===== config.mk =====
export PLATFORM = ihp-sg13g2
export DESIGN_NAME = nco_phase_gen
export DESIGN_NICKNAME = d
export VERILOG_FILES = /design/src/rtl/nco_pkg.sv /design/src/rtl/nco_cfg_regs.sv /design/src/rtl/nco_phase_gen.sv
export SDC_FILE = /design/constraint.sdc
export NUM_CORES = 1
export LEC_CHECK = 0
export ABC_CLOCK_PERIOD_IN_PS = 4400
export BUFFER_PORTS_ARGS = -buffer_cell sg13g2_buf_2
export CAP_MARGIN = 10
export CORE_MARGIN = 20
export CORE_UTILIZATION = 35
export CTS_BUF_LIST = sg13g2_buf_16
export CTS_CLUSTER_SIZE = 8
export DETAILED_ROUTE_END_ITERATION = 16
export SYNTH_ARGS = -nofsm -noshare
export SYNTH_HDL_FRONTEND = slang
export SYNTH_SLANG_ARGS = --single-unit

===== constraint.sdc =====
create_clock -name clk -period 4.4 [get_ports clk]
set_input_delay 0.44 -clock clk [delete_from_list [all_inputs] [get_ports clk]]
set_output_delay 0.44 -clock clk [all_outputs]
set_load 0.005 [all_outputs]

===== src/rtl/nco_pkg.sv =====
// nco_pkg: shared address map, control bit positions and widths for the NCO phase generator
package nco_pkg;
  localparam int PW_DEF = 24;
  localparam int LANES = PW_DEF / 8;
  localparam logic [3:0] A_FTW = 4'(0);
  localparam logic [3:0] A_OFF = 4'(LANES);
  localparam logic [3:0] A_STEP = 4'(2 * LANES);
  localparam logic [3:0] A_LIM = 4'(3 * LANES);
  localparam logic [3:0] A_DIV = 4'(4 * LANES);
  localparam logic [3:0] A_CTRL = 4'(4 * LANES + 1);
  localparam int C_COMMIT = 0;
  localparam int C_SWEEP = 1;
  localparam int C_CLEAR = 2;
endpackage


===== src/rtl/nco_cfg_regs.sv =====
// nco_cfg_regs: byte-wide shadow configuration registers and commit-pending flag
module nco_cfg_regs
  import nco_pkg::*;
#(
  parameter int PW = PW_DEF,
  parameter int DIVW = 8
) (
  input  logic            clk,
  input  logic            reset,
  input  logic            cfg_wr,
  input  logic [3:0]      cfg_addr,
  input  logic [7:0]      cfg_data,
  input  logic            ack,
  output logic [PW-1:0]   ftw_sh,
  output logic [PW-1:0]   off_sh,
  output logic [PW-1:0]   step_sh,
  output logic [PW-1:0]   lim_sh,
  output logic [DIVW-1:0] div_sh,
  output logic            sweep_sh,
  output logic            clear_sh,
  output logic            pending
);
  logic commit_wr;
  assign commit_wr = cfg_wr && cfg_addr == A_CTRL && cfg_data[C_COMMIT];
  always_ff @(posedge clk) begin
    if (reset) begin
      ftw_sh <= '0;
      off_sh <= '0;
      step_sh <= '0;
      lim_sh <= '0;
      div_sh <= '0;
      sweep_sh <= 1'b0;
      clear_sh <= 1'b0;
      pending <= 1'b0;
    end else begin
      if (cfg_wr) begin
        for (int i = 0; i < PW / 8; i++) begin
          if (cfg_addr == A_FTW + 4'(i)) ftw_sh[8*i +: 8] <= cfg_data;
          if (cfg_addr == A_OFF + 4'(i)) off_sh[8*i +: 8] <= cfg_data;
          if (cfg_addr == A_STEP + 4'(i)) step_sh[8*i +: 8] <= cfg_data;
          if (cfg_addr == A_LIM + 4'(i)) lim_sh[8*i +: 8] <= cfg_data;
        end
        if (cfg_addr == A_DIV) div_sh <= DIVW'(cfg_data);
        if (cfg_addr == A_CTRL) begin
          sweep_sh <= cfg_data[C_SWEEP];
          clear_sh <= cfg_data[C_CLEAR];
        end
      end
      // a new commit request outranks the ack of the one being applied
      pending <= commit_wr | (pending & ~ack);
    end
  end
endmodule


===== src/rtl/nco_phase_gen.sv =====
// nco_phase_gen: divided-rate phase accumulator with offset, linear FTW sweep and atomic config commit
module nco_phase_gen
  import nco_pkg::*;
#(
  parameter int PW = PW_DEF,
  parameter int DIVW = 8
) (
  input  logic          clk,
  input  logic          reset,
  input  logic          en,
  input  logic          cfg_wr,
  input  logic [3:0]    cfg_addr,
  input  logic [7:0]    cfg_data,
  output logic [PW-1:0] o_phase,
  output logic          o_valid,
  output logic          o_wrap,
  output logic          o_pending
);
  logic [PW-1:0] ftw_sh, off_sh, step_sh, lim_sh;
  logic [DIVW-1:0] div_sh;
  logic sweep_sh, clear_sh, pending;
  logic [PW-1:0] ftw_a, off_a, step_a, lim_a, acc;
  logic [DIVW-1:0] div_a, cnt;
  logic sweep_a, tick;
  logic [PW:0] acc_sum, swp_sum;
  nco_cfg_regs #(.PW(PW), .DIVW(DIVW)) u_cfg (
    .clk(clk), .reset(reset), .cfg_wr(cfg_wr), .cfg_addr(cfg_addr), .cfg_data(cfg_data),
    .ack(tick & pending), .ftw_sh(ftw_sh), .off_sh(off_sh), .step_sh(step_sh), .lim_sh(lim_sh),
    .div_sh(div_sh), .sweep_sh(sweep_sh), .clear_sh(clear_sh), .pending(pending)
  );
  assign tick = en && cnt == div_a;
  assign acc_sum = {1'b0, acc} + {1'b0, ftw_a};
  assign swp_sum = {1'b0, ftw_a} + {1'b0, step_a};
  assign o_pending = pending;
  always_ff @(posedge clk) begin
    if (reset) begin
      ftw_a <= '0;
      off_a <= '0;
      step_a <= '0;
      lim_a <= '0;
      div_a <= '0;
      sweep_a <= 1'b0;
      acc <= '0;
      cnt <= '0;
      o_phase <= '0;
      o_valid <= 1'b0;
      o_wrap <= 1'b0;
    end else begin
      o_valid <= tick;
      if (en) cnt <= tick ? '0 : cnt + 1'b1;
      if (tick) begin
        o_phase <= acc + off_a;
        o_wrap <= acc_sum[PW];
        acc <= (pending && clear_sh) ? '0 : acc_sum[PW-1:0];
        if (pending) begin
          ftw_a <= ftw_sh;
          off_a <= off_sh;
          step_a <= step_sh;
          lim_a <= lim_sh;
          div_a <= div_sh;
          sweep_a <= sweep_sh;
        end else if (sweep_a) begin
          // overshooting the limit restarts the chirp from the shadow start value
          ftw_a <= (swp_sum > {1'b0, lim_a}) ? ftw_sh : swp_sum[PW-1:0];
        end
      end
    end
  end
endmodule

After elaboration in Yosys (flattened, before gate mapping)
Index checks and enable logic that the tools add are counted.
{"block": "word_totals", "output_inout_bits": 27, "regBits": 270, "elab_cells": 77}
{"block": "op_classes", "reduce_logical": 22, "add_sub_neg": 4, "bitwise_logic": 4, "n_lt_le_gt_ge": 1, "n_eq_ne": 14, "muxes": 5}
{"op": "24-bit 2-to-1 mux", "n": 4}
{"op": "24-bit by 24-bit adder with 25-bit output", "n": 2}
{"op": "2-bit AND reduction", "n": 16}
{"op": "25-bit by 24-bit greater-than comparator with 1-bit output", "n": 1}
{"op": "24-bit adder", "n": 1}
{"op": "4-bit equality test (second input constant)", "n": 6}
{"op": "4-bit by 3-bit equality test with 1-bit output (second input constant)", "n": 4}
{"op": "8-bit by 1-bit adder with 8-bit output (second input constant)", "n": 1}
{"op": "4-bit by 2-bit equality test with 1-bit output (second input constant)", "n": 2}
{"op": "8-bit equality test", "n": 1}
{"op": "8-bit 2-to-1 mux", "n": 1}
{"op": "4-bit by 1-bit equality test with 1-bit output (second input constant)", "n": 1}
{"op": "1-bit logical AND", "n": 4}
{"op": "4-bit logical NOT", "n": 1}
{"op": "1-bit AND", "n": 2}
{"op": "2-bit nonzero test", "n": 1}
{"op": "1-bit inverter", "n": 1}
{"op": "1-bit OR", "n": 1}

Depth between registers and ports, before layout
{"block": "logic_depth", "word_depth": 6, "mapped_depth": 28, "mapped_depth_nobuf": 19}

By module
Synthesis repeated with hierarchy kept, for this count alone.
{"block": "hier_totals", "hier_cells": 2194, "area_unflattened_um2": 32297.3}
{"mod": "nco_phase_gen", "instances": 1, "cells_per_inst": 1804, "area_per_inst_um2": 23394.0}
{"mod": "nco_cfg_regs", "instances": 1, "cells_per_inst": 390, "area_per_inst_um2": 8903.3}

Least setup slack after synthesis
Ideal clock, no wire load.
{"block": "synth_timing", "kind": "register to register", "startpoint": "reg step_a[0]", "endpoint": "reg ftw_a[14]", "setup_slack_ns": 1.195, "n_path_buf": 9, "path_stages_with_launch": 29, "arrival_ns": 3.084, "required_time_ns": 4.279, "path_cell_list": "dfrbpq_1 buf_16 a22oi_1 buf_4 or3_2 buf_8 a22oi_1 buf_4 a21o_2 buf_8 a221oi_1 buf_4 o21ai_1 a221oi_1 buf_2 or3_1 a221oi_1 and4_1 and4_1 o21ai_1 a22oi_1 or3_1 a22oi_1 o21ai_1 nand3_1 buf_4 buf_16 or4_1 nand3_1"}
{"block": "synth_via", "elab_chain_cells": 5}
{"element": "start, declared", "line_no": "nco_phase_gen.sv:22", "rtl": "logic [PW-1:0] ftw_a, off_a, step_a, lim_a, acc;"}
{"element": "start signal, assigned", "line_no": "nco_phase_gen.sv:58", "rtl": "step_a <= step_sh;"}
{"element": "24-bit by 24-bit adder with 25-bit output (*)", "line_no": "nco_phase_gen.sv:33", "rtl": "assign swp_sum = {1'b0, ftw_a} + {1'b0, step_a};"}
{"element": "25-bit by 24-bit greater-than comparator with 1-bit output", "line_no": "nco_phase_gen.sv:64", "rtl": "ftw_a <= (swp_sum > {1'b0, lim_a}) ? ftw_sh : swp_sum[PW-1:0];"}
{"element": "24-bit 2-to-1 mux (*)", "line_no": "nco_phase_gen.sv:64"}
{"element": "24-bit 2-to-1 mux (*)", "line_no": "nco_phase_gen.sv:62", "rtl": "end else if (sweep_a) begin"}
{"element": "24-bit 2-to-1 mux (*)", "line_no": "nco_phase_gen.sv:55", "rtl": "if (pending) begin"}
{"element": "end signal, assigned", "line_no": "nco_phase_gen.sv:56", "rtl": "ftw_a <= ftw_sh;"}
{"element": "end signal, assigned", "line_no": "nco_phase_gen.sv:64"}
{"element": "end, declared", "line_no": "nco_phase_gen.sv:22"}
Every way passes the cells marked *; elsewhere a longest branch is shown, timed or not. The select of a mux whose other input is x is not followed.
A chain may end at the register's enable or synchronous reset.

Worst setup path after layout
{"block": "layout_timing", "startpoint": "reg ftw_a[1]", "endpoint": "reg ftw_a[4]"}
{"block": "layout_via", "elab_chain_cells": 5}
{"element": "24-bit by 24-bit adder with 25-bit output (*)", "line_no": "nco_phase_gen.sv:33"}
{"element": "25-bit by 24-bit greater-than comparator with 1-bit output", "line_no": "nco_phase_gen.sv:64"}
{"element": "24-bit 2-to-1 mux (*)", "line_no": "nco_phase_gen.sv:64"}
{"element": "24-bit 2-to-1 mux (*)", "line_no": "nco_phase_gen.sv:62"}
{"element": "24-bit 2-to-1 mux (*)", "line_no": "nco_phase_gen.sv:55"}
Marked as above.

==> results.txt <==
----------------------------------------------------
[CTS]
  Root Buffer Master ... buf_16
  Total clock buffers created by CTS ... between 40 and 50
  Clock tree from TritonCTS ... built
  Number of H-tree levels ... 3
  Clock Path Buffers ... 3
  Skew-Pair Late Insertion Delay ... between 0.2 and 0.3 ns
  Post-CTS setup buffer count ... 0
  Hold-fix buffers at CTS ... 0
  Clock-pin slew reported for the worst setup and hold paths after clock tree synthesis ... ~0.02 ns
  CTS sink cnt ... between 200 and 300
  Post-CTS sizing ... 0

[Logic synthesis]
  Number of warning messages in the yosys log ... 1
  Leading cell type by number of instances after synthesis ... nand2_1
  Per-instance average area after synthesis ... between 10 and 15 µm²
  Area contributors post-synth ... dfrbpq_1 (43%), nand2_1 (11%), a21oi_1 (8.2%)
  Total standard cell area after synthesis ... ~30000 µm²
  Most frequent cells after synthesis ... nand2_1 (481), a21oi_1 (276), dfrbpq_1 (270)
  Area share of the largest cell type after synthesis ... 0.432
  Top FF cell, synth ... dfrbpq_1
  Most area-hungry cell type in the Yosys netlist ... dfrbpq_1
  Seq/Total Area, Yosys ... 0.432
  Gate count after technology mapping ... 2163
  Netlist cell types ... 37
  Flops & latches, synth ... 270

[Power and ir drop]
  Internal power of the cells ... roughly 5.0 mW
  Logic gate share of total power ... 0.034
  Power density relative to cell area ... between 150 and 200 nW/µm²
  Clock share of power ... 0.404
  Worst vdd ir ... roughly 0.0043 V
  Final Power ... 5.98 mW
  Power dissipated by switching net loads ... around 0.95 mW
  Switching share of total power ... 0.159
  Part of the power in registers ... 0.563
  Pleak ... 3370 nW

[Die]
  Die Width ... 336 µm
  Placeable core region ... between 80000 and 90000 µm²
  Floorplan die area ... approximately 110000 µm²
  Number of ports placed on the die boundary ... 43
  Effective utilization at floorplan ... 0.356
  Well tap count ... 0
  Vert. Die Dim ... between 300 and 400 µm
  Placement row count ... 77

[Worst setup path]
  Top cell family by delay on the critical path ... compound AO/OA/AOI/OAI gates
  FF-to-FF End ... ftw_a[4]
  Required time of the worst setup path ... around 4.5 ns
  Delay of the slowest cell on the worst path ... about 0.39 ns
  Critical register-to-register path startpoint ... ftw_a[1]
  Worst r2r path cells ... 21
  Worst setup path class ... reg2reg
  Largest fanout of any net on the critical path ... 8
  Critical Path Start Type ... flip-flop
  Cell with the largest stage delay on the worst path ... a221oi_1
  Cell-by-cell trace of the critical path ... a22oi_1 > or3_2 > a22oi_1 > a21o_2 > a221oi_1 > o21ai_1 > a221oi_1 > o21ai_1 > a221oi_1 > and4_1 > and4_1 > o21ai_1 > a22oi_1 > or3_1 > a22oi_1 > o21ai_1 > nand3_1 > buf_1 > buf_1 > and2_1 > nor3_2
  Data arrival time of the critical path ... 4.11 ns
  Capturing element type of the critical path ... flip-flop
  Register-to-register setup slack ... 0.42 ns
  Worst path buffer plus inverter count ... 2

[Placed design]
  Input/output buffers ... 42
  Post-placement cell count ... around 2400
  Weighted congestion reported at the end of routability-driven placement ... 0.463
  Post-detail-place hpwl ... 48.2 mm

[GRT]
  Maximum number of pins on one net before global-route repair ... 9
  First-pass GRT wire length ... roughly 96 mm
  GRT Resource Usage Total ... 0.0706
  Overall overflow remaining after global route ... 0
  Number of global-route vias before repair ... approximately 14000
  Antenna violations before repair ... 0

[Finish]
  Share of cells above drive strength 1 ... 0.0506
  Fill cells ... approximately 5400
  Number of diodes added for antenna fixing ... 0
  Syn-to-layout area delta ... 11.1%
  Footprint of the multi-input gates ... 14900 µm²
  Footprint of the flip-flops and latches ... between 10000 and 15000 µm²
  Final-stage net count ... about 2400
  Non-filler cells in the finished layout ... 2412

[Hold path]
  Endpoint, Worst Hold ... lim_a[23]
  Type of the worst min-delay path ... reg2reg
  Number of cells traversed by the worst hold path ... 2
  Startpoint of the worst hold path ... u_cfg.lim_sh[23]

[Route]
  Count of nets left with antenna violations after detail routing ... 0
  Average vias per placed instance ... about 6
  DRT iter0 DRCs ... approximately 760
  Post-route DRC ... 0
  Routed wirelength normalized by instance count ... around 25 µm
  Number of optimization iterations in the first detailed-route pass ... 4
  Aggregate routed wire length ... just over 60 mm
  Total number of vias ... approximately 15000

[STA]
  Period utilization ... 0.904
  Final TNS setup ... 0 ns
  Slew at the pin closest to its max-slew limit ... 0.709 ns
  Upper clock frequency limit ... roughly 0.25 GHz
  Pins over their fanout limit ... 0
  Number of max-slew violations in the final report ... 0
  Hold Violations, Final ... 0
  Setup Viol. Count Final ... 0
  RSZ-0062 raised after global routing ... no
  Final period demand of the worst path ... just under 4 ns
  Final clock skew ... slightly below 0.006 ns
  Relative slew margins ... 0.717

[Status]
  Status ... complete, no violations

[Run]
  Total of max-cap violations ... 0

----------------------------------------------------
-- power groups by stage --
stage	combinational, mW	sequential [mW]	clock (mW)
2_1_floorplan	0.155	3.39	0
3_3_place_gp	0.197	3.39	0
3_5_place_dp	0.199	3.39	0
4_1_cts	0.200	3.36	2.44
5_1_grt	0.228	3.36	2.53
6_report	0.202	3.36	2.41
-- cell type report --
class / instances / share of cell area
multi-input cells: 1587 / 0.438
tie cells: 270 / 0.0576
flip-flops and latches: 270 / 0.389
repair buffers: 191 / 0.0430
inverters: 44 / 0.00704
clock inverters: 1 / 0.000213
clock buffers: 49 / 0.0654
-- per-stage QoR --
step,setup WS [ns],hold slack (ns),instance area (µm²),util
after detailed placement,0.507,0.288,31800,0.370
after global routing,0.141,0.302,34000,0.396
after floorplan,1.20,0.273,32600,-
after CTS,0.478,0.290,34000,0.396
final,0.424,0.292,34000,0.396
after global placement,0.668,0.283,31800,0.370
-- kinds of logic (layout without fill, tap and decap cells) --
logic type | count (synthesis) | count (layout) | synth area share
other | 1 | 270 | 0.000237
AOI/OAI and AO/OA | 462 | 462 | 0.145
and+or+nand+nor | 981 | 981 | 0.271
DFF | 270 | 270 | 0.432
xor gates and xnor gates | 133 | 133 | 0.0631
buffers and inverters | 305 | 285 | 0.0815
muxes | 11 | 11 | 0.00652
-- routing by layer --
layer	vias to the layer above	wire [µm]	GRT usage
Metal2	6637	33400	0.182
Metal1	7566	-	-
Metal4	5	2240	0.00287
Metal3	303	25500	0.106
Metal5	-	16	0
-- registers in the layout (all words and copies together) (netlist names) --
register and flops:
lim_a 24, u_cfg.div_sh 8, u_cfg.sweep_sh 1, u_cfg.off_sh 24, u_cfg.step_sh 24, o_wrap 1, u_cfg.pending 1, step_a 24
o_phase 24, u_cfg.ftw_sh 24, acc 24, o_valid 1, u_cfg.clear_sh 1, ftw_a 24, u_cfg.lim_sh 24, div_a 8
sweep_a 1, off_a 24, cnt 8
-- worst max path at each step --
stage / start / endpoint / slack (ns) / cells after the start
final: ftw_a[1] / ftw_a[4] / 0.42 / 21
after global placement: ftw_a[1] / ftw_a[0] / 0.67 / 20
after global routing: ftw_a[1] / ftw_a[4] / 0.14 / 21
after detailed placement: ftw_a[1] / ftw_a[4] / 0.51 / 21
after floorplan: step_a[0] / ftw_a[14] / 1.20 / 28
after CTS: ftw_a[1] / ftw_a[4] / 0.48 / 21
-- worst register-to-register path: stages (launching register included) --
cell and delay [ns]:
dfrbpq_1 0.26, a22oi_1 0.20, or3_2 0.17, a22oi_1 0.17, a21o_2 0.18, a221oi_1 0.39, o21ai_1 0.17, a221oi_1 0.33
o21ai_1 0.13, a221oi_1 0.14, and4_1 0.19, and4_1 0.19, o21ai_1 0.08, a22oi_1 0.11, or3_1 0.11, a22oi_1 0.08
o21ai_1 0.11, nand3_1 0.28, buf_1 0.23, buf_1 0.14, and2_1 0.10, nor3_2 0.09
-- placed cells by master, fill, tap and decap left out, drive strengths merged --
cell type	netlist	layout
nor4	22	22
nor2	136	136
or4	11	11
nand2b	51	51
nand4	26	26
dfrbpq	270	270
and4	6	6
a22oi	24	24
tiehi	1	270
nor2b	14	14
o21ai	114	114
a21oi	279	279
or2	45	45
mux2	11	11
xnor2	82	82
and2	37	37
xor2	51	51
a21o	24	24
nor3	54	54
nand2	481	481
a221oi	21	21
inv	44	45
nand3b	23	23
nand3	53	53
or3	15	15
buf	261	240
and3	7	7
No activity file was read; power rests on OpenSTA's default activity.
